This run uses the IHP SG13G2 PDK with a modified .lib file. The gates' delay, capacitance and power values were changed, so the results differ from those of the original IHP SG13G2. The other PDK files (.lef, .gds, wire RC) are unchanged.

## config.mk

```make
export PLATFORM = ihp-sg13g2
export DESIGN_NAME = id_resolve_unit
export DESIGN_NICKNAME = d
export VERILOG_FILES = /design/src/rtl/id_pkg.sv /design/src/rtl/fwd_mux.sv /design/src/rtl/id_resolve_unit.sv
export SDC_FILE = /design/constraint.sdc
export NUM_CORES = 1
export LEC_CHECK = 0
export BUFFER_PORTS_ARGS = -buffer_cell sg13g2_buf_4
export CAP_MARGIN = 20
export CORE_AREA = 18 18 259 262
export DETAILED_ROUTE_END_ITERATION = 10
export DIE_AREA = 0 0 277 280
export GPL_ROUTABILITY_DRIVEN = 0
export LIB_FILES = /design/modified/sg13g2_stdcell_typ_1p20V_25C.lib
export MAX_ROUTING_LAYER = Metal4
export PLACE_DENSITY = 0.49
export SYNTH_ARGS = -nofsm -noshare
export SYNTH_HDL_FRONTEND = slang
export SYNTH_SLANG_ARGS = --single-unit
export TNS_END_PERCENT = 5
```

## constraint.sdc

```tcl
create_clock -name clk -period 4.08 [get_ports clk]
set_clock_uncertainty 0.2 [all_clocks]
set_input_delay 0.408 -clock clk [delete_from_list [all_inputs] [get_ports clk]]
set_output_delay 0.408 -clock clk [all_outputs]
set_load 0.01 [all_outputs]
```

## src/rtl/id_pkg.sv

```systemverilog
// Shared constants for the decode-stage resolution logic: field widths and
// the branch/jump operation encodings carried on br_op.
package id_pkg;

  localparam int unsigned BROP_W = 4;
  localparam int unsigned RA_W   = 5;

  localparam logic [BROP_W-1:0] BR_NONE = 4'd0;
  localparam logic [BROP_W-1:0] BR_BEQ  = 4'd1;
  localparam logic [BROP_W-1:0] BR_BNE  = 4'd2;
  localparam logic [BROP_W-1:0] BR_BLEZ = 4'd3;
  localparam logic [BROP_W-1:0] BR_BGTZ = 4'd4;
  localparam logic [BROP_W-1:0] BR_BLTZ = 4'd5;
  localparam logic [BROP_W-1:0] BR_BGEZ = 4'd6;
  localparam logic [BROP_W-1:0] BR_J    = 4'd7;
  localparam logic [BROP_W-1:0] BR_JR   = 4'd8;

  // Conditional branches share the PC-relative target computation.
  function automatic logic is_cond_branch(input logic [BROP_W-1:0] op);
    return (op >= BR_BEQ) && (op <= BR_BGEZ);
  endfunction

endpackage

```

## src/rtl/fwd_mux.sv

```systemverilog
// Per-operand bypass selector: picks the youngest in-flight producer of a
// source register, falling back to the register-file read data.
module fwd_mux
  import id_pkg::*;
(
  input  logic [RA_W-1:0] ra,
  input  logic [31:0]     rf_rd,
  input  logic            ex_we,
  input  logic            ex_load,
  input  logic [RA_W-1:0] ex_wa,
  input  logic [31:0]     ex_alu,
  input  logic            mem_we,
  input  logic            mem_load,
  input  logic [RA_W-1:0] mem_wa,
  input  logic [31:0]     mem_alu,
  input  logic [31:0]     mem_rdata,
  input  logic            wb_we,
  input  logic [RA_W-1:0] wb_wa,
  input  logic [31:0]     wb_data,
  output logic [31:0]     fwd
);

  logic ra_nz;
  logic hit_ex;
  logic hit_mem;
  logic hit_wb;

  assign ra_nz   = (ra != '0);
  // A load in EX has no data yet; the hazard logic stalls instead.
  assign hit_ex  = ra_nz && ex_we && !ex_load && (ex_wa == ra);
  assign hit_mem = ra_nz && mem_we && (mem_wa == ra);
  assign hit_wb  = ra_nz && wb_we && (wb_wa == ra);

  always_comb begin
    fwd = rf_rd;
    if (hit_ex)
      fwd = ex_alu;
    else if (hit_mem)
      fwd = mem_load ? mem_rdata : mem_alu;
    else if (hit_wb)
      fwd = wb_data;
  end

endmodule

```

## src/rtl/id_resolve_unit.sv

```systemverilog
// ID-stage resolution: immediate extension, operand bypassing, load-use
// stall detection, branch/jump evaluation and a saturating stall counter.
module id_resolve_unit
  import id_pkg::*;
(
  input  logic              clk,
  input  logic              rst,
  input  logic [BROP_W-1:0] br_op,
  input  logic [31:0]       pc_plus4,
  input  logic [15:0]       branch_offset,
  input  logic [25:0]       jump_target,
  input  logic [15:0]       imm,
  input  logic              imm_sign,
  input  logic [RA_W-1:0]   ra1,
  input  logic [RA_W-1:0]   ra2,
  input  logic              use1,
  input  logic              use2,
  input  logic [31:0]       rf_rd1,
  input  logic [31:0]       rf_rd2,
  input  logic              ex_we,
  input  logic              ex_load,
  input  logic [RA_W-1:0]   ex_wa,
  input  logic [31:0]       ex_alu,
  input  logic              mem_we,
  input  logic              mem_load,
  input  logic [RA_W-1:0]   mem_wa,
  input  logic [31:0]       mem_alu,
  input  logic [31:0]       mem_rdata,
  input  logic              wb_we,
  input  logic [RA_W-1:0]   wb_wa,
  input  logic [31:0]       wb_data,
  output logic [31:0]       imm_ext,
  output logic [31:0]       rd1,
  output logic [31:0]       rd2,
  output logic              pause,
  output logic              br_taken,
  output logic [31:0]       br_target,
  output logic [31:0]       stall_cnt
);

  assign imm_ext = imm_sign ? {{16{imm[15]}}, imm} : {16'h0000, imm};

  fwd_mux u_fwd1 (
    .ra        (ra1),
    .rf_rd     (rf_rd1),
    .ex_we     (ex_we),
    .ex_load   (ex_load),
    .ex_wa     (ex_wa),
    .ex_alu    (ex_alu),
    .mem_we    (mem_we),
    .mem_load  (mem_load),
    .mem_wa    (mem_wa),
    .mem_alu   (mem_alu),
    .mem_rdata (mem_rdata),
    .wb_we     (wb_we),
    .wb_wa     (wb_wa),
    .wb_data   (wb_data),
    .fwd       (rd1)
  );

  fwd_mux u_fwd2 (
    .ra        (ra2),
    .rf_rd     (rf_rd2),
    .ex_we     (ex_we),
    .ex_load   (ex_load),
    .ex_wa     (ex_wa),
    .ex_alu    (ex_alu),
    .mem_we    (mem_we),
    .mem_load  (mem_load),
    .mem_wa    (mem_wa),
    .mem_alu   (mem_alu),
    .mem_rdata (mem_rdata),
    .wb_we     (wb_we),
    .wb_wa     (wb_wa),
    .wb_data   (wb_data),
    .fwd       (rd2)
  );

  logic load_in_ex;
  assign load_in_ex = ex_we && ex_load && (ex_wa != '0);
  assign pause = load_in_ex &&
                 ((use1 && (ex_wa == ra1)) || (use2 && (ex_wa == ra2)));

  logic        cond;
  logic [31:0] rel_target;
  logic [31:0] abs_target;
  logic        rd1_zero;
  logic        rd1_neg;

  assign rel_target = pc_plus4 + {{14{branch_offset[15]}}, branch_offset, 2'b00};
  assign abs_target = {pc_plus4[31:28], jump_target, 2'b00};
  assign rd1_zero   = (rd1 == '0);
  assign rd1_neg    = rd1[31];

  always_comb begin
    cond = 1'b0;
    unique case (br_op)
      BR_BEQ:  cond = (rd1 == rd2);
      BR_BNE:  cond = (rd1 != rd2);
      BR_BLEZ: cond = rd1_neg || rd1_zero;
      BR_BGTZ: cond = !rd1_neg && !rd1_zero;
      BR_BLTZ: cond = rd1_neg;
      BR_BGEZ: cond = !rd1_neg;
      BR_J:    cond = 1'b1;
      BR_JR:   cond = 1'b1;
      default: cond = 1'b0;
    endcase
  end

  always_comb begin
    br_target = pc_plus4;
    if (is_cond_branch(br_op))
      br_target = rel_target;
    else if (br_op == BR_J)
      br_target = abs_target;
    else if (br_op == BR_JR)
      br_target = rd1;
  end

  assign br_taken = cond && !pause;

  always_ff @(posedge clk or negedge rst) begin
    if (!rst)
      stall_cnt <= '0;
    else if (pause && (stall_cnt != '1))
      stall_cnt <= stall_cnt + 32'd1;
  end

endmodule

```

## ihp-sg13g2_excerpts/config.mk

```make
# Excerpt of ihp-sg13g2/config.mk
# A value set with ?= is a default, which the design's own settings replace.
export DONT_USE_CELLS += \
sg13g2_lgcp_1 \
sg13g2_sighold \
sg13g2_slgcp_1 \
sg13g2_dfrbp_2
export IO_PLACER_V ?= Metal2
export IO_PLACER_H ?= Metal3
export MIN_ROUTING_LAYER    ?= Metal2
export MAX_ROUTING_LAYER    ?= Metal5
```

## ihp-sg13g2_excerpts/tech.lef

```lef
# Excerpt of ihp-sg13g2/lef/sg13g2_tech.lef
LAYER Metal2
  TYPE ROUTING ;
  DIRECTION VERTICAL ;
  PITCH 0.48 ;
  WIDTH 0.20 ;
END Metal2
LAYER Metal3
  TYPE ROUTING ;
  DIRECTION HORIZONTAL ;
  PITCH 0.42 ;
  WIDTH 0.20 ;
END Metal3
LAYER Metal4
  TYPE ROUTING ;
  DIRECTION VERTICAL ;
  PITCH 0.48 ;
  WIDTH 0.20 ;
END Metal4
LAYER Metal5
  TYPE ROUTING ;
  DIRECTION HORIZONTAL ;
  PITCH 0.42 ;
  WIDTH 0.20 ;
END Metal5
# Excerpt of ihp-sg13g2/lef/sg13g2_stdcell.lef
SITE CoreSite
  CLASS CORE ;
  SIZE 0.48 BY 3.78 ;
END CoreSite
```

## ihp-sg13g2_excerpts/setRC.tcl

```tcl
# Excerpt of ihp-sg13g2/setRC.tcl
# kohm/um and pF/um, for estimates until the routed wires are extracted.
set_layer_rc -layer Metal2 -resistance 2.53519E-03 -capacitance 1.69121E-04
set_layer_rc -layer Metal3 -resistance 1.54329E-03 -capacitance 1.82832E-04
set_layer_rc -layer Metal4 -resistance 6.31424E-04 -capacitance 1.66454E-04
set_layer_rc -layer Metal5 -resistance 6.84051E-04 -capacitance 8.57431E-05
set_wire_rc -signal -resistance 2.07259E-03 -capacitance 1.73072E-04
set_wire_rc -clock -resistance 2.48603E-03 -capacitance 1.44812E-04
```

## ihp-sg13g2_excerpts/modified/cells.lib

```liberty
/* modified .lib: these are not the original PDK's values */
/* Excerpt of the modified library that the flow read. Cells: for some kinds of gate, the type with
   the most instances after synthesis (run 1). It also covers part of the worst setup path after
   synthesis (run 1). Delay tables are given for some arcs of that path, cut to the rows and columns
   near its slews and loads. Of an arc's conditions, only those that set its delay on the path are
   kept. Further tables are examples, with their first few index points only. Everything else is
   left out. */
/* /design/modified/sg13g2_stdcell_typ_1p20V_25C.lib (modified) */
library (sg13g2_stdcell_typ_1p20V_25C) {
  delay_model : table_lookup;
  capacitive_load_unit (1,pf);
  leakage_power_unit : "1pW";
  time_unit : "1ns";
  voltage_unit : "1V";
  nom_voltage : 1.2;
  power_lut_template (POWER_7x7ds1) {
    variable_1 : input_transition_time;
    variable_2 : total_output_net_capacitance;
  }
  lu_table_template (TIMING_DELAY_7x7ds1) {
    variable_1 : input_net_transition;
    variable_2 : total_output_net_capacitance;
  }
  power_lut_template (passive_POWER_7x1ds1) {
    variable_1 : input_transition_time;
  }
  cell (sg13g2_a21oi_1) {
    area : 9.072;
    cell_leakage_power : 58.3833;
    pin (Y) {
      direction : "output";
      function : "!((A1*A2)+B1)";
    }
    pin (A1) {
      direction : "input";
      capacitance : 0.00301392;
    }
    pin (A2) {
      direction : "input";
      capacitance : 0.00304949;
    }
    pin (B1) {
      direction : "input";
      capacitance : 0.00287829;
    }
  }
  cell (sg13g2_a221oi_1) {
    area : 14.5152;
    pin (Y) {
      direction : "output";
      function : "!((A1*A2)+(B1*B2)+C1)";
      timing () {
        related_pin : "B1";
        timing_sense : negative_unate;
        timing_type : combinational;
        when : "(A1 * !A2 * B2 * !C1)";
        cell_rise (TIMING_DELAY_7x7ds1) {
          index_1 ("0.0186, 0.0966, 0.174");
          index_2 ("0.001, 0.0234");
          values ( \
            "0.179419, 0.556916", \
            "0.229557, 0.612786", \
            "0.266182, 0.661604" \
          );
        }
      }
    }
    pin (A1) {
      direction : "input";
      capacitance : 0.00296655;
    }
    pin (A2) {
      direction : "input";
      capacitance : 0.00300247;
    }
    pin (B1) {
      direction : "input";
      capacitance : 0.00292453;
    }
    pin (B2) {
      direction : "input";
      capacitance : 0.00302059;
    }
    pin (C1) {
      direction : "input";
      capacitance : 0.0028559;
    }
  }
  cell (sg13g2_and2_1) {
    area : 9.072;
    cell_leakage_power : 99.0792;
    pin (X) {
      direction : "output";
      function : "(A*B)";
      timing () {
        related_pin : "B";
        timing_sense : positive_unate;
        timing_type : combinational;
        cell_fall (TIMING_DELAY_7x7ds1) {
          index_1 ("0.0186, 0.0966");
          index_2 ("0.001, 0.0234");
          values ( \
            "0.0817216, 0.156893", \
            "0.129497, 0.206173" \
          );
        }
      }
    }
    pin (A) {
      direction : "input";
      capacitance : 0.00256799;
    }
    pin (B) {
      direction : "input";
      capacitance : 0.00256148;
    }
  }
  cell (sg13g2_buf_1) {
    area : 7.2576;
    cell_leakage_power : 77.2219;
    pin (X) {
      direction : "output";
      function : "A";
    }
    pin (A) {
      direction : "input";
      capacitance : 0.00217285;
    }
  }
  cell (sg13g2_buf_4) {
    area : 14.5152;
    pin (X) {
      direction : "output";
      function : "A";
      timing () {
        related_pin : "A";
        timing_sense : positive_unate;
        timing_type : combinational;
        cell_rise (TIMING_DELAY_7x7ds1) {
          index_1 ("0.0186, 0.0966");
          index_2 ("0.001, 0.0936");
          values ( \
            "0.100625, 0.20799", \
            "0.159838, 0.268883" \
          );
        }
      }
    }
    pin (A) {
      direction : "input";
      capacitance : 0.00355406;
    }
  }
  cell (sg13g2_dfrbpq_1) {
    area : 48.9888;
    cell_leakage_power : 255.258;
    pin (Q) {
      direction : "output";
      function : "IQ";
      timing () {
        related_pin : "CLK";
        timing_sense : non_unate;
        timing_type : rising_edge;
        cell_rise (TIMING_DELAY_7x7ds1) {
          index_1 ("0.0186, 0.0966, 0.174");
          index_2 ("0.001, 0.0234");
          values ( \
            "0.287614, 0.407663", \
            "0.356745, 0.477852", \
            "0.403976, 0.52486" \
          );
        }
      }
    }
    pin (CLK) {
      direction : "input";
      capacitance : 0.00249271;
      internal_power () {
        rise_power (passive_POWER_7x1ds1) {
          index_1 ("0.0186, 0.0966");
          values ( \
            "0.0110468, 0.0106605" \
          );
        }
      }
    }
    pin (D) {
      direction : "input";
      capacitance : 0.00127766;
    }
    pin (RESET_B) {
      direction : "input";
      capacitance : 0.00457799;
    }
    ff (IQ,IQN) {
      clear : "RESET_B'";
      clocked_on : "CLK";
      next_state : "D";
    }
  }
  cell (sg13g2_inv_1) {
    area : 5.4432;
    cell_leakage_power : 25.2013;
    pin (Y) {
      direction : "output";
      function : "!(A)";
      timing () {
        related_pin : "A";
        timing_sense : negative_unate;
        timing_type : combinational;
        cell_rise (TIMING_DELAY_7x7ds1) {
          index_1 ("0.0186, 0.0966, 0.174");
          index_2 ("0.001, 0.0234");
          values ( \
            "0.0230325, 0.0950845", \
            "0.0446134, 0.142664", \
            "0.0553944, 0.180354" \
          );
        }
      }
    }
    pin (A) {
      direction : "input";
      capacitance : 0.00200722;
    }
  }
  cell (sg13g2_mux2_1) {
    area : 18.144;
    cell_leakage_power : 189.681;
    pin (X) {
      direction : "output";
      function : "(!S*A0)+(S*A1)";
      timing () {
        related_pin : "A0";
        timing_sense : positive_unate;
        timing_type : combinational;
        cell_rise (TIMING_DELAY_7x7ds1) {
          index_1 ("0.0186, 0.0966");
          index_2 ("0.001, 0.0234, 0.039");
          values ( \
            "0.0886492, 0.167891, 0.2177", \
            "0.128499, 0.208114, 0.258031" \
          );
        }
      }
      internal_power () {
        related_pin : "S";
        rise_power (POWER_7x7ds1) {
          index_1 ("0.0186, 0.0966, 0.174");
          index_2 ("0.001, 0.0234, 0.039");
          values ( \
            "0.0139782, 0.0145643, 0.0146067", \
            "0.0138376, 0.014394, 0.0144839", \
            "0.0137895, 0.0142369, 0.0143317" \
          );
        }
      }
    }
    pin (A0) {
      direction : "input";
      capacitance : 0.00244688;
    }
    pin (A1) {
      direction : "input";
      capacitance : 0.00253846;
    }
    pin (S) {
      direction : "input";
      capacitance : 0.00444427;
    }
  }
  cell (sg13g2_nand3_1) {
    area : 9.072;
    cell_leakage_power : 45.3361;
    pin (Y) {
      direction : "output";
      function : "!(A*B*C)";
      timing () {
        related_pin : "A";
        timing_sense : negative_unate;
        timing_type : combinational;
        cell_rise (TIMING_DELAY_7x7ds1) {
          index_1 ("0.0186, 0.0966, 0.174");
          index_2 ("0.001, 0.0234");
          values ( \
            "0.0286928, 0.100114", \
            "0.0552095, 0.148252", \
            "0.0683676, 0.186506" \
          );
        }
      }
    }
    pin (A) {
      direction : "input";
      capacitance : 0.00290857;
    }
    pin (B) {
      direction : "input";
      capacitance : 0.00303958;
    }
    pin (C) {
      direction : "input";
      capacitance : 0.00300896;
    }
  }
  cell (sg13g2_nor2_1) {
    area : 7.2576;
    cell_leakage_power : 61.3634;
    pin (Y) {
      direction : "output";
      function : "!(A+B)";
      timing () {
        related_pin : "A";
        timing_sense : negative_unate;
        timing_type : combinational;
        cell_rise (TIMING_DELAY_7x7ds1) {
          index_1 ("0.0186, 0.0966, 0.174");
          index_2 ("0.001, 0.0234, 0.039");
          values ( \
            "0.0578881, 0.238625, 0.36252", \
            "0.0905426, 0.281575, 0.405887", \
            "0.108286, 0.31905, 0.444948" \
          );
        }
      }
    }
    pin (A) {
      direction : "input";
      capacitance : 0.00228051;
    }
    pin (B) {
      direction : "input";
      capacitance : 0.00218929;
    }
  }
  cell (sg13g2_o21ai_1) {
    area : 9.072;
    cell_leakage_power : 86.1152;
    pin (Y) {
      direction : "output";
      function : "!((A1+A2)*B1)";
      timing () {
        related_pin : "A2";
        timing_sense : negative_unate;
        timing_type : combinational;
        cell_fall (TIMING_DELAY_7x7ds1) {
          index_1 ("0.0186, 0.0966");
          index_2 ("0.001, 0.0234");
          values ( \
            "0.0507259, 0.172438", \
            "0.0807096, 0.217676" \
          );
        }
      }
      internal_power () {
        related_pin : "B1";
        rise_power (POWER_7x7ds1) {
          index_1 ("0.0186, 0.0966");
          index_2 ("0.001, 0.0234");
          values ( \
            "0.00153626, 0.00200214", \
            "0.00139714, 0.00178803" \
          );
        }
      }
    }
    pin (A1) {
      direction : "input";
      capacitance : 0.00273096;
    }
    pin (A2) {
      direction : "input";
      capacitance : 0.00270589;
    }
    pin (B1) {
      direction : "input";
      capacitance : 0.0025998;
    }
  }
  cell (sg13g2_or2_1) {
    area : 9.072;
    cell_leakage_power : 41.3622;
    pin (X) {
      direction : "output";
      function : "(A+B)";
    }
    pin (A) {
      direction : "input";
      capacitance : 0.00180219;
    }
    pin (B) {
      direction : "input";
      capacitance : 0.0016769;
    }
  }
  cell (sg13g2_or4_1) {
    area : 14.5152;
    pin (X) {
      direction : "output";
      function : "(A+B+C+D)";
      timing () {
        related_pin : "B";
        timing_sense : positive_unate;
        timing_type : combinational;
        cell_rise (TIMING_DELAY_7x7ds1) {
          index_1 ("0.0186, 0.0966");
          index_2 ("0.001, 0.0234");
          values ( \
            "0.121521, 0.245766", \
            "0.196786, 0.321676" \
          );
        }
      }
    }
    pin (A) {
      direction : "input";
      capacitance : 0.00188913;
    }
    pin (B) {
      direction : "input";
      capacitance : 0.00182292;
    }
    pin (C) {
      direction : "input";
      capacitance : 0.001799;
    }
    pin (D) {
      direction : "input";
      capacitance : 0.00173907;
    }
  }
  cell (sg13g2_xnor2_1) {
    area : 14.5152;
    pin (Y) {
      direction : "output";
      function : "!(A^B)";
      timing () {
        related_pin : "B";
        timing_sense : positive_unate;
        timing_type : combinational;
        when : "A";
        cell_fall (TIMING_DELAY_7x7ds1) {
          index_1 ("0.0186, 0.0966");
          index_2 ("0.001, 0.0234");
          values ( \
            "0.113665, 0.25784", \
            "0.164254, 0.312241" \
          );
        }
      }
    }
    pin (A) {
      direction : "input";
      capacitance : 0.0053407;
    }
    pin (B) {
      direction : "input";
      capacitance : 0.00483389;
    }
  }
  cell (sg13g2_xor2_1) {
    area : 14.5152;
    cell_leakage_power : 86.864;
    pin (X) {
      direction : "output";
      function : "(A^B)";
    }
    pin (A) {
      direction : "input";
      capacitance : 0.00545801;
    }
    pin (B) {
      direction : "input";
      capacitance : 0.00487883;
    }
  }
}
```

# results with the modified .lib
; After elaboration in Yosys (flattened, before gate mapping)
; Cells that the tools add are included.
[word_totals]
regBits = 32
inputBits = 321
output_inout_bits = 162
elab_cells = 68
[classes]
addsub = 2
magnitude_cmp = 2
n_eq_ne = 17
mux = 12
n_reduce_logical = 34
[ops]
columns = operator, count
row1 = $mux 32, 11
row2 = $add 32x1->32 const B, 1
row3 = $add 32x32->32, 1
row4 = $eq 32x32->1, 1
row5 = $logic_not 32->1, 1
row6 = $ne 32x32->1, 1
row7 = $ne 32x32->1 const B, 1
row8 = $eq 5x5->1, 6
row9 = $logic_and 1x1->1, 23
row10 = $eq 4x3->1 const B, 4
row11 = $reduce_bool 5->1, 3
row12 = $eq 4x2->1 const B, 2
row13 = $pmux 1 s7, 1
row14 = $eq 4x1->1 const B, 1
row15 = $eq 4x4->1 const B, 1
row16 = $ge 4x1->1 const B, 1
row17 = $le 4x3->1 const B, 1
row18 = $logic_not 1->1, 4
row19 = $logic_or 1x1->1, 2
row20 = $reduce_or 2->1, 1

; Logic depth before layout (Yosys ltp)
; Gate-level depths: netlist (run 1).
[depth]
depth_word = 11
mapped_depth = 15
ltp_nobuf = 10

; Hierarchy
; Synthesis (run 1) repeated with hierarchy kept, for this count alone.
[hier_totals]
cells_unflattened = 1217
hier_area_um2 = 14428.0
[by_module_without_submodules]
columns = mod, n_inst, cells_per_inst, area_per_inst_um2, seq_area_each_um2
row1 = id_resolve_unit, 1, 707, 8266.3, 1567.6
row2 = fwd_mux, 2, 255, 3080.9, 0.0

; Worst setup path after synthesis (run 1)
; No wires, ideal clock.
[synth_timing]
path_kind = in2out
from = input branch_offset[2]
to = output br_target[29]
arrival_time_ns = 3.242
required_time_ns = 3.472
setup_slack_ns = 0.230
cell_stages = 15
path_buffers = 5
cell_sequence = buf_8 > a22oi_1 > and2_1 > a221oi_1 > buf_2 > a22oi_1 > buf_4 > or4_1 > a221oi_1 > buf_2 > or4_1 > buf_4 > o21ai_1 > xnor2_1 > a221oi_1
[synth_between]
elab_chain_len = 2
[synth_rtl]
columns = item, line
row1 = "start, declared", id_resolve_unit.sv:10  ; input logic [15:0] branch_offset,
row2 = $add 32x32->32, id_resolve_unit.sv:90  ; assign rel_target = pc_plus4 + {{14{branch_offset[15]}}, branch_offset, 2'b00};
row3 = $mux 32, id_resolve_unit.sv:112  ; if (is_cond_branch(br_op))
row4 = "end, declared", id_resolve_unit.sv:37  ; output logic [31:0] br_target,
; Every way passes these cells.

; Final worst setup path (run 1)
[layout_timing]
from = input ra2[0]
to = output br_taken
[layout_between]
elab_chain_len = 9
word_cells_on_any_way = 22
cone_classes = eq/ne: 5 / mux: 4 / reduce/logical: 13
[layout_rtl]
columns = item, line
row1 = "start, declared", id_resolve_unit.sv:15  ; input logic [RA_W-1:0] ra2,
row2 = $reduce_bool 5->1, fwd_mux.sv:28  ; assign ra_nz = (ra != '0);
row3 = $logic_and 1x1->1 (2 in a row), fwd_mux.sv:32  ; assign hit_wb = ra_nz && wb_we && (wb_wa == ra);
row4 = $mux 32, fwd_mux.sv:40  ; else if (hit_wb)
row5 = $mux 32, fwd_mux.sv:38  ; else if (hit_mem)
row6 = $mux 32, fwd_mux.sv:36  ; if (hit_ex)
row7 = $eq 32x32->1 / $ne 32x32->1 (equally long branches), "id_resolve_unit.sv:98, id_resolve_unit.sv:99"
row8 = $pmux 1 s7, id_resolve_unit.sv:97  ; unique case (br_op)
row9 = $logic_and 1x1->1 *, id_resolve_unit.sv:120  ; assign br_taken = cond && !pause;
row10 = "end, declared", id_resolve_unit.sv:36  ; output logic br_taken,
; Mark *: on every way between the ends. The rest lies on a longest branch, timed or not.

; Cells and area after synthesis (run 1), for the excerpt's cell types
[synth_cell_usage]
columns = cell, count, area_um2
row1 = buf_1, 117, 849.1
row2 = o21ai_1, 114, 1034.2
row3 = mux2_1, 107, 1941.4
row4 = inv_1, 87, 473.6
row5 = nand3_1, 79, 716.7
row6 = xor2_1, 60, 870.9
row7 = a21oi_1, 60, 544.3
row8 = xnor2_1, 59, 856.4
row9 = and2_1, 56, 508.0
row10 = nor2_1, 54, 391.9
row11 = a221oi_1, 48, 696.7
row12 = dfrbpq_1, 32, 1567.6
row13 = or2_1, 13, 117.9
row14 = or4_1, 7, 101.6
row15 = buf_4, 6, 87.1
row16 = other types (17), 341, 3540.8
row17 = all cells, 1240, 14298.3

; Worst setup path after synthesis (run 1), arc by arc
; No wires, ideal clock.
[synth_launch]
path_kind = in2out
input_arrival_ns = 0.4080
[synth_arcs]
columns = cell, arc, edges, input_slew_ns, fanout, output_load_pF, arc_delay_ns
row1 = buf_8, A->X, rise->rise, 0.0000, 6, 0.0193, 0.0766
row2 = a22oi_1, B1->Y, rise->fall, 0.0317, 1, 0.0025, 0.0940
row3 = and2_1, B->X, fall->fall, 0.0788, 1, 0.0030, 0.1252
row4 = a221oi_1, A2->Y, fall->rise, 0.0300, 1, 0.0026, 0.2575
row5 = buf_2, A->X, rise->rise, 0.1913, 5, 0.0171, 0.2092
row6 = a22oi_1, B1->Y, rise->fall, 0.0743, 1, 0.0034, 0.1290
row7 = buf_4, A->X, fall->fall, 0.1077, 6, 0.0164, 0.1623
row8 = or4_1, C->X, fall->fall, 0.0435, 2, 0.0060, 0.3525
row9 = a221oi_1, B1->Y, fall->rise, 0.0940, 1, 0.0026, 0.2545
row10 = buf_2, A->X, rise->rise, 0.2033, 8, 0.0164, 0.2116
row11 = or4_1, B->X, rise->rise, 0.0733, 1, 0.0037, 0.1893
row12 = buf_4, A->X, rise->rise, 0.0588, 5, 0.0142, 0.1466
row13 = o21ai_1, A2->Y, rise->fall, 0.0473, 1, 0.0048, 0.0834
row14 = xnor2_1, B->Y, fall->fall, 0.0674, 1, 0.0030, 0.1582
row15 = a221oi_1, B2->Y, fall->rise, 0.0633, 1, 0.0100, 0.3845
[synth_path_end]
arrival_time_ns = 3.2424
required_time_ns = 3.4720
setup_slack_ns = 0.2296

# results with the modified .lib
==> results of run 1 <==
## routing by layer
metal / vias to the layer above / global-route usage, %
Metal2: 5320 / 26.17
Metal1: 5707 / -
Metal3: 366 / 18.57
Metal5: - / -
Metal4: 0 / 0.7971
## stage by stage
stage	hold slack [ns]	cells	instance area [sq um]	power [uW]
after floorplan	0.3260	1240	14300	819.1
after global placement	0.3092	1896	22830	1476
after detailed placement	0.3197	1897	22830	1477
after CTS	0.2932	1909	23200	1822
after global routing	0.2889	1910	23240	1905
final	0.3032	1910	23240	1816
## worst max-delay path by stage
stage | startpoint | endpoint | cells past startpoint
4_1_cts | pc_plus4[6] | br_target[29] | 15
5_1_grt | pc_plus4[2] | br_target[29] | 15
2_1_floorplan | branch_offset[2] | br_target[29] | 15
3_3_place_gp | pc_plus4[6] | br_target[29] | 15
6_report | ra2[0] | br_taken | 15
3_5_place_dp | pc_plus4[6] | br_target[29] | 15
## kinds of logic after synthesis
family | Yosys count
flip-flops | 32
buffers and inverters | 229
AO/OA/AOI/OAI | 284
multiplexers | 107
XOR/XNOR | 119
AND/OR/NAND/NOR | 469
## placed cells by master, fill, tap and decap left out, drive strengths merged, types with 19 or more instances in the layout
master and count:
a221oi 48, xnor2 59, nand2b 21, nor2b 32, a21o 36, and2 56
o21ai 114, dfrbpq 32, nor2 54, and3 36, a21oi 61, mux2 107
nand3 79, nor4 19, xor2 60, buf 812, nand2 71, inv 87
nand4 43, a22oi 25
## report_power, final
part	switching, uW	total (uW)	internal, uW
Combinational	385	1050	667
Sequential	4.44	436	432
Clock	77.1	328	250
## area by class of cell
type | count | area, sq um | area share (%)
flip-flops and latches | 32 | 1568 | 6.745
clock buffers | 9 | 212.3 | 0.9133
multi-input cells | 979 | 11140 | 47.94
inverters | 87 | 473.6 | 2.037
repair buffers | 803 | 9847 | 42.37
## critical path: stages
cell	delay (ns)
buf_4	0.09
buf_1	0.14
xor2_1	0.19
nor4_1	0.26
buf_2	0.26
and2_1	0.16
nor2_1	0.11
buf_2	0.23
a221oi_1	0.54
xor2_1	0.37
nand4_1	0.21
nor4_2	0.31
a22oi_1	0.19
o21ai_1	0.18
buf_4	0.22
## what timing repair did
item / CTS / global route
hold buffers: 0 / 0
setup endpoints to repair: 16 / 18
pin swaps: 16 / 6
endpoints found under the hold margin: 0 / 0
setup buffers: 3 / 1
gates resized for setup: 13 / 6
==> summary.txt, run 1 <==
Global routing
  • First-pass GRT wire length: 95.10 mm
  • Initial antenna violation count: 0
  • Largest net degree at the start of global routing: 9
  • Number of global-route vias before repair: 11686
  • Total GRT Usage: 15.48%
  • Remaining Overflow, GRT: 0

Floorplan
  • Die height: 280 um
  • Die Area: 77560 sq um
  • Starting Density: 24.58%
  • Row count: 64
  • Core area: 58180 sq um
  • IO Pins: approximately 480
  • Tapcells: 0
  • Die width: 277 um

Logic synthesis
  • Compound-Gate Fraction of Synth Area: 21.11%
  • Most common cell in the netlist: buf_1
  • Dominant cells by area after synthesis: mux2_1, dfrbpq_1, o21ai_1, xor2_1, xnor2_1
  • Yosys reg bits: 32
  • Most used DFF post-synth: dfrbpq_1
  • Cell Area, Synth: 14300 sq um
  • Synth cell count leaders: buf_1, o21ai_1, mux2_1
  • XOR/XNOR Fraction of Synth Area: 12.08%
  • Netlist cell types: 32
  • Syn_area_per_cell: 11.53 sq um
  • Syn. warnings: 1
  • Post-synth top area share: 13.58%
  • Combinational family with the most area after synthesis: simple AND/OR/NAND/NOR gates
  • Sequential fraction of the synthesis area: 10.96%
  • Post-synthesis simple-gate area fraction: between 30% and 40%
  • Synth Instances: around 1200
  • Mapped Nets: 1561
  • Synth area leader: mux2_1
  • Multiplexer area fraction after synthesis: 13.58%

Final layout
  • Share of layout cells above drive strength 1: 29.37%
  • Final Core Density: between 30 and 40%
  • ANT cells: 0
  • # fillers: 3835
  • Leading registers by flop count: stall_cnt (32)
  • Synth-to-layout area growth: 62.54%
  • Max reg flops: 32
  • Largest Register: stall_cnt
  • Nets: between 2000 and 2500

Run status
  • Status: finished, violations left
  • Violated checks: setup timing

Routing
  • DRT Metal2 WL: 33.25 mm
  • Vias per inst: 5.965
  • DRC viols: 0
  • Routed vias: 11393
  • DRT iter0 DRCs: 683
  • DR WL Metal3: about 32 mm
  • Highest routed layer: Metal4
  • Routed Antenna Nets: 0
  • WL Metal4: 3.112 mm
  • WL per Instance: roughly 36 um
  • Final WL: 68.06 mm
  • 1st-pass router iterations: 5

Clock tree
  • Clock-pin transition on the worst setup and hold timing paths: ~0.040 ns
  • CTS tree: built
  • Worst-Skew Late Latency: 0.25 ns
  • Max clock buf depth: 2
  • CTS root buf: buf_8
  • CTS Buf Count: 9
  • H-Tree Level Count: 3
  • Clk sinks: 32

Timing
  • Slew margin rel.: roughly four fifths
  • Min Tclk post-route: 4.494 ns
  • RSZ-0062 raised after global routing: yes
  • Max-fanout violation count: 0
  • Setup violators final: 16
  • Slew @ Worst Pin: 0.5153 ns
  • Final period utilization: 110.1%
  • Fin worst setup slack: -0.4141 ns
  • Max Clk Rate: 0.2225 GHz
  • Setup TNS: -4.163 ns
  • Final Max Tran Viols: 0
  • Final hold violations: 0

Hold path
  • Hold Crit Class: in2async

Place
  • Dpl hpwl: 61.51 mm
  • Port bufs: roughly 450
  • Setup Slack @ Placement: -0.4774 ns

Setup path
  • R2r worst-path depth: 10
  • RR Endpoint: stall_cnt[14]
  • CP startpoint kind: primary input
  • WP data required: 3.47 ns
  • Arr. time, crit path: 3.89 ns
  • FF-to-FF setup slack: 0.75 ns
  • Critical path class: in2out
  • Setup crit end kind: output port
  • Worst Path Max Fanout: 8
  • RR Startpoint: stall_cnt[3]

Power
  • Lkg Pwr: roughly 1.1 uW
  • Pwr dens: 78.15 nW/um^2
  • Worst VDD drop: 7.269 mV

Flow run
  • # Max-Cap Violations: 0
Power figures use the tool's default switching activity.
==> run 2: changes to the inputs <==
--- a/config.mk
+++ b/config.mk
@@ -5,7 +5,7 @@
 export SDC_FILE = /design/constraint.sdc
 export NUM_CORES = 1
 export LEC_CHECK = 0
-export BUFFER_PORTS_ARGS = -buffer_cell sg13g2_buf_4
+export BUFFER_PORTS_ARGS = -buffer_cell sg13g2_buf_2
 export CAP_MARGIN = 20
 export CORE_AREA = 18 18 259 262
 export DETAILED_ROUTE_END_ITERATION = 10
# results with the modified .lib
==> run 2 against run 1 <==
- the run still ends with setup timing unresolved
- final area is 9.4% lower
- sequential share of layout area up 0.70 points
- sequential cell count did not move
- final cell count rose by 1.1%
- sequential power hardly changed
- wire length is 3.0% lower
- maximum frequency grew 0.67%
- global-route usage shrank 0.55 points
- power decreased by 8.6%
- hold slack better by 0.047 ns
==> summary.txt, run 2 (synthesis gave the netlist of run 1 again) <==
Global routing
  • Number of global-route vias before repair: 11697 (was 11686)
  • Initial antenna violation count: 0 (unchanged)
  • Largest net degree at the start of global routing: 9 (unchanged)
  • Total GRT Usage: 14.93% (was 15.48%)
  • Remaining Overflow, GRT: 0 (unchanged)
  • First-pass GRT wire length: 92.71 mm (was 95.10 mm)

Floorplan
  • Core area: 58180 sq um (unchanged)
  • Die Area: 77560 sq um (unchanged)
  • IO Pins: 483 (unchanged)
  • Die height: 280 um (unchanged)
  • Starting Density: 24.58% (unchanged)
  • Die width: 277 um (unchanged)
  • Row count: 64 (unchanged)
  • Tapcells: 0 (unchanged)

Timing
  • Max Clk Rate: 0.2240 GHz (was 0.2225 GHz)
  • Setup violators final: 16 (unchanged)
  • Final hold violations: 0 (unchanged)
  • Slew @ Worst Pin: 0.5732 ns (was 0.5153 ns)
  • Min Tclk post-route: 4.464 ns (was 4.494 ns)
  • Final period utilization: 109.4% (was 110.1%)
  • Fin worst setup slack: -0.3843 ns (was -0.4141 ns)
  • Setup TNS: -4.474 ns (was -4.163 ns)
  • Slew margin rel.: 77.14% (was 79.45%)
  • RSZ-0062 raised after global routing: yes (unchanged)
  • Final Max Tran Viols: 0 (unchanged)
  • Max-fanout violation count: 0 (unchanged)

Final layout
  • Leading registers by flop count: stall_cnt (32) (unchanged)
  • Synth-to-layout area growth: 47.22% (was 62.54%)
  • Commonest non-fill, non-tap cell in the layout: buf_2 (was buf_4)
  • Nets: 2254 (was 2233)
  • Most frequent cells in the layout: buf_2, buf_1, o21ai_1 (was buf_4, buf_1, o21ai_1)
  • Multi-input logic area: 11190 sq um (was 11140 sq um)
  • Largest Register: stall_cnt (unchanged)
  • Register area: 1568 sq um (unchanged)
  • # fillers: 4067 (was 3835)
  • Final Core Density: 36.18% (was 39.95%)
  • Max reg flops: 32 (unchanged)
  • Share of layout cells above drive strength 1: 29.88% (was 29.37%)
  • ANT cells: 0 (unchanged)

Place
  • Port bufs: 452 (unchanged)
  • Dpl hpwl: 59.24 mm (was 61.51 mm)
  • Setup Slack @ Placement: -0.8637 ns (was -0.4774 ns)

Run status
  • Status: finished, violations left (unchanged)
  • Violated checks: setup timing (unchanged)

Flow run
  • # Max-Cap Violations: 0 (unchanged)

Routing
  • Final WL: 66.04 mm (was 68.06 mm)
  • Highest routed layer: Metal4 (unchanged)
  • DR WL Metal3: 30.44 mm (was 31.70 mm)
  • DRT iter0 DRCs: 764 (was 683)
  • Vias per inst: 5.946 (was 5.965)
  • Routed Antenna Nets: 0 (unchanged)
  • DRT Metal2 WL: 32.54 mm (was 33.25 mm)
  • 1st-pass router iterations: 5 (unchanged)
  • Routed vias: 11481 (was 11393)
  • WL Metal4: 3.058 mm (was 3.112 mm)
  • DRC viols: 0 (unchanged)
  • WL per Instance: 34.20 um (was 35.64 um)

Setup path
  • CP startpoint kind: primary input (unchanged)
  • R2r worst-path depth: 10 (unchanged)
  • Worst Path Max Fanout: 5 (was 8)
  • Setup crit end kind: output port (unchanged)
  • Critical path class: in2out (unchanged)
  • RR Endpoint: stall_cnt[13] (was stall_cnt[14])
  • RR Startpoint: stall_cnt[3] (unchanged)
  • FF-to-FF setup slack: 0.69 ns (was 0.75 ns)
  • Arr. time, crit path: 3.86 ns (was 3.89 ns)
  • WP data required: 3.47 ns (about the same)

Hold path
  • Hold-critical path depth: 1
  • Hold_sp: stall_cnt[1]
  • Worst Hold End: stall_cnt[1]
  • Hold Crit Class: reg2reg (was in2async)

Clock tree
  • CTS root buf: buf_8 (unchanged)
  • Clock-pin transition on the worst setup and hold timing paths: 0.03 ns (was 0.04 ns)
  • Clk sinks: 32 (unchanged)
  • Hold_buf cts: 0 (unchanged)
  • H-Tree Level Count: 3 (unchanged)
  • CTS tree: built (unchanged)
  • Max clock buf depth: 2 (unchanged)
  • Worst-Skew Late Latency: 0.25 ns (about the same)
  • CTS Buf Count: 9 (unchanged)

Power
  • Pwr dens: 78.86 nW/um^2 (was 78.15 nW/um^2)
  • Worst VDD drop: 1.684 mV (was 7.269 mV)
  • Power Total: 1660 uW (was 1816 uW)
  • Lkg Pwr: 1.085 uW (was 1.077 uW)
run 2: changes by cell type in the layout (fill, tap and decap cells not counted), sizes merged:
cell	delta
buf	+21
run 2: routing by layer:
metal | vias to the layer above | track usage (%)
Metal4 | 0 | 0.4183
Metal1 | 5738 | -
Metal2 | 5392 | 25.77
Metal5 | - | -
Metal3 | 351 | 17.77
run 2: critical path: stages:
cell and delay (ns):
buf_2 0.08, a22oi_1 0.15, and2_1 0.15, a221oi_1 0.36, buf_2 0.24, a22oi_1 0.13
buf_2 0.19, or4_1 0.33, a221oi_1 0.41, buf_2 0.29, buf_8 0.14, nor3_2 0.06
a22oi_1 0.23, xor2_1 0.28, a21oi_2 0.21, buf_2 0.20
run 2: where the power goes:
group / total, uW / internal [uW] / switching, uW
Clock: 327 / 250 / 76.3
Combinational: 897 / 514 / 382
Sequential: 436 / 432 / 4.49
run 2: per-stage QoR:
| step | hold WS [ns] | std cells | cell area, sq um |
|---|---|---|---|
| 2_1_floorplan | 0.3260 | 1240 | 14300 |
| 4_1_cts | 0.3574 | 1927 | 20960 |
| 3_3_place_gp | 0.3299 | 1910 | 20470 |
| 3_5_place_dp | 0.3403 | 1910 | 20470 |
| 5_1_grt | 0.3516 | 1931 | 21050 |
| 6_report | 0.3498 | 1931 | 21050 |
run 2: area by class of cell:
type	instances	share of cell area, %
clock buffers	9	1.008
repair buffers	824	36.11
flip-flops and latches	32	7.447
multi-input cells	979	53.18
inverters	87	2.250
run 2: worst max-delay path by stage:
stage,cells after the start,to,from,slack (ns)
detailed placement,15,br_taken,ra1[4],-0.86
global placement,15,br_taken,ra1[4],-0.90
finish,16,br_target[18],pc_plus4[5],-0.38
CTS,15,br_target[18],branch_offset[4],-0.34
global route,14,br_target[29],branch_offset[4],-0.69
floorplan,15,br_target[29],branch_offset[2],0.23
run 2: what timing repair did:
item,CTS,global route
setup endpoints to repair,16,17
cloned,0,0
hold endpoints to repair,0,0
resized for setup,23,6
pin swaps,35,16
setup buffers,9,4
==> run 3: changes to the inputs <==
--- a/config.mk
+++ b/config.mk
@@ -6,14 +6,13 @@
 export NUM_CORES = 1
 export LEC_CHECK = 0
 export BUFFER_PORTS_ARGS = -buffer_cell sg13g2_buf_2
-export CAP_MARGIN = 20
 export CORE_AREA = 18 18 259 262
 export DETAILED_ROUTE_END_ITERATION = 10
 export DIE_AREA = 0 0 277 280
 export GPL_ROUTABILITY_DRIVEN = 0
 export LIB_FILES = /design/modified/sg13g2_stdcell_typ_1p20V_25C.lib
 export MAX_ROUTING_LAYER = Metal4
-export PLACE_DENSITY = 0.49
+export SLEW_MARGIN = 20
 export SYNTH_ARGS = -nofsm -noshare
 export SYNTH_HDL_FRONTEND = slang
 export SYNTH_SLANG_ARGS = --single-unit
# results with the modified .lib
==> run 3 against run 2 <==
- the flow still finishes with violations (setup timing)
- critical path depth rose by 1
- core utilization fell by 0.27 points
- final area fell by 0.76%
- sequential share of layout area rose by 0.057 points
- power fell by 0.98%
- die area did not move
- hold slack got worse by 0.023 ns
- first-iteration DRC count rose by 22%
- final cell count fell by 0.83%
- count of clock-buffer cells in the layout did not move
- critical endpoint is now br_taken
- largest power group unchanged
- highest routed layer unchanged
==> summary.txt, run 3 (synthesis gave the netlist of run 1 again) <==
Setup path
  • Setup crit end kind: output port (unchanged)
  • Crit path cell chain: buf_2 > nor4_2 > buf_1 > buf_1 > nand2_1 > nand4_1 > buf_4 > buf_4 > nand2_1 > buf_2 > o21ai_1 > xnor2_1 > and4_1 > and4_1 > a22oi_1 > o21ai_1 > buf_2 (was buf_2 > a22oi_1 > and2_1 > a221oi_1 > buf_2 > a22oi_1 > buf_2 > or4_1 > a221oi_1 > buf_2 > buf_8 > nor3_2 > a22oi_1 > xor2_1 > a21oi_2 > buf_2)
  • RR Startpoint: stall_cnt[3] (unchanged)
  • CP startpoint kind: primary input (unchanged)
  • Critical path class: in2out (unchanged)
  • Buf/Inv on CP: 7 (was 6)
  • Crit-path most repeated cell: buf_2 (unchanged)
  • Critical Path Source: ra2[1] (was pc_plus4[5])
  • WP data required: 3.47 ns (about the same)
  • Worst Path Max Fanout: 8 (was 5)
  • Arr. time, crit path: 3.70 ns (was 3.86 ns)
  • CP peak stage delay: 0.33 ns (was 0.41 ns)
  • CP max-delay cell: and4_1 (was a221oi_1)
  • Worst path top cell family by delay: buffers and inverters (was compound AO/OA/AOI/OAI gates)

Final layout
  • ANT cells: 0 (unchanged)
  • Leading registers by flop count: stall_cnt (32) (unchanged)
  • Nets: 2238 (was 2254)
  • Max reg flops: 32 (unchanged)
  • Commonest non-fill, non-tap cell in the layout: buf_2 (unchanged)
  • Share of layout cells above drive strength 1: 29.56% (was 29.88%)
  • # fillers: 3978 (was 4067)
  • Most frequent cells in the layout: buf_2, buf_1, o21ai_1 (unchanged)
  • Final Core Density: 35.91% (was 36.18%)
  • Synth-to-layout area growth: 46.10% (was 47.22%)
  • Largest Register: stall_cnt (unchanged)

Power
  • Pwr dens: 78.69 nW/um^2 (was 78.86 nW/um^2)
  • Lkg Pwr: 1.093 uW (was 1.085 uW)
  • Worst VDD drop: 1.148 mV (was 1.684 mV)

Floorplan
  • IO Pins: 483 (unchanged)
  • Row count: 64 (unchanged)
  • Starting Density: 24.58% (unchanged)
  • Die height: 280 um (unchanged)
  • Die width: 277 um (unchanged)
  • Die Area: 77560 sq um (unchanged)
  • Core area: 58180 sq um (unchanged)
  • Tapcells: 0 (unchanged)

Place
  • Port bufs: 452 (unchanged)
  • Dpl hpwl: 57.12 mm (was 59.24 mm)
  • Setup Slack @ Placement: -0.3127 ns (was -0.8637 ns)

Clock tree
  • Max clock buf depth: 2 (unchanged)
  • H-Tree Level Count: 3 (unchanged)
  • CTS root buf: buf_8 (unchanged)
  • Hold_buf cts: 0 (unchanged)
  • CTS Buf Count: 9 (unchanged)
  • Clock-pin transition on the worst setup and hold timing paths: 0.03 ns (about the same)
  • Clk sinks: 32 (unchanged)
  • CTS tree: built (unchanged)
  • Worst-Skew Late Latency: 0.25 ns (about the same)

Routing
  • Routed Antenna Nets: 0 (unchanged)
  • DRT iter0 DRCs: 931 (was 764)
  • Routed vias: 11628 (was 11481)
  • 1st-pass router iterations: 5 (unchanged)
  • Vias per inst: 6.072 (was 5.946)
  • DRC viols: 0 (unchanged)
  • WL per Instance: 33.15 um (was 34.20 um)
  • Final WL: 63.48 mm (was 66.04 mm)

Timing
  • Setup violators final: 15 (was 16)
  • Min Tclk post-route: 4.308 ns (was 4.464 ns)
  • Max Clk Rate: 0.2321 GHz (was 0.2240 GHz)
  • Slew margin rel.: 75.80% (was 77.14%)
  • Final Max Tran Viols: 0 (unchanged)
  • Max-fanout violation count: 0 (unchanged)
  • Setup TNS: -1.583 ns (was -4.474 ns)
  • Fin worst setup slack: -0.2281 ns (was -0.3843 ns)
  • Slew @ Worst Pin: 0.6067 ns (was 0.5732 ns)
  • Final period utilization: 105.6% (was 109.4%)
  • RSZ-0062 raised after global routing: yes (unchanged)
  • Final hold violations: 0 (unchanged)

Global routing
  • First-pass GRT wire length: 88.83 mm (was 92.71 mm)
  • Total GRT Usage: 14.21% (was 14.93%)
  • Number of global-route vias before repair: 11555 (was 11697)
  • Initial antenna violation count: 0 (unchanged)
  • Remaining Overflow, GRT: 0 (unchanged)
  • Largest net degree at the start of global routing: 9 (unchanged)

Flow run
  • # Max-Cap Violations: 0 (unchanged)

Run status
  • Violated checks: setup timing (unchanged)
  • Status: finished, violations left (unchanged)

Hold path
  • Hold Crit Class: in2async (was reg2reg)
## run 3: cell type report
cell class                      instances  area (sq um)  share of cell area [%]
Clock buffer                            9         212.3                   1.016
Inverter                               87         473.6                   2.267
Multi-Input combinational cell        979         11190                   53.57
Sequential cell                        32          1568                   7.504
Timing Repair Buffer                  808          7446                   35.64
## run 3: per-layer routing
| metal | vias to the layer above | GRT usage [%] | routed length (um) |
|---|---|---|---|
| Metal5 | - | - | 0 |
| Metal4 | 0 | 0.6614 | 4149 |
| Metal3 | 526 | 16.67 | 28790 |
| Metal2 | 5388 | 24.58 | 30540 |
| Metal1 | 5714 | - | - |
## run 3: worst paths after layout
check	to	slack [ns]	depth (start not counted)
setup / recovery	br_taken	-0.23	17
hold reg to reg	stall_cnt[31]	0.34	1
hold / removal	stall_cnt[10]	0.33	1
setup reg to reg	stall_cnt[12]	0.86	10
min in group clk	stall_cnt[31]	0.34	1
max in group asynchronous	stall_cnt[23]	2.24	4
## run 3: metrics by stage
stage	hold WS, ns	total power [uW]	std cells	cell area [sq um]
after floorplan	0.3260	819.1	1240	14300
after global placement	0.3289	1289	1890	20380
after CTS	0.3143	1635	1911	20810
final	0.3265	1644	1915	20890
after detailed placement	0.3388	1297	1890	20380
after global routing	0.3196	1720	1915	20890
## run 3: what timing repair did
item / 4_1_cts / 5_1_grt
hold endpoints to repair: 0 / 0
endpoints found under the setup margin: 16 / 16
pin swaps: 31 / 16
setup buffers: 12 / 4
resized for setup: 15 / 6
## run 3: where the power goes
part	total [uW]	internal [uW]	switching [uW]
Sequential	437	432	4.71
Clock	325	250	74.2
Combinational	882	502	380
Total	1640	1180	459
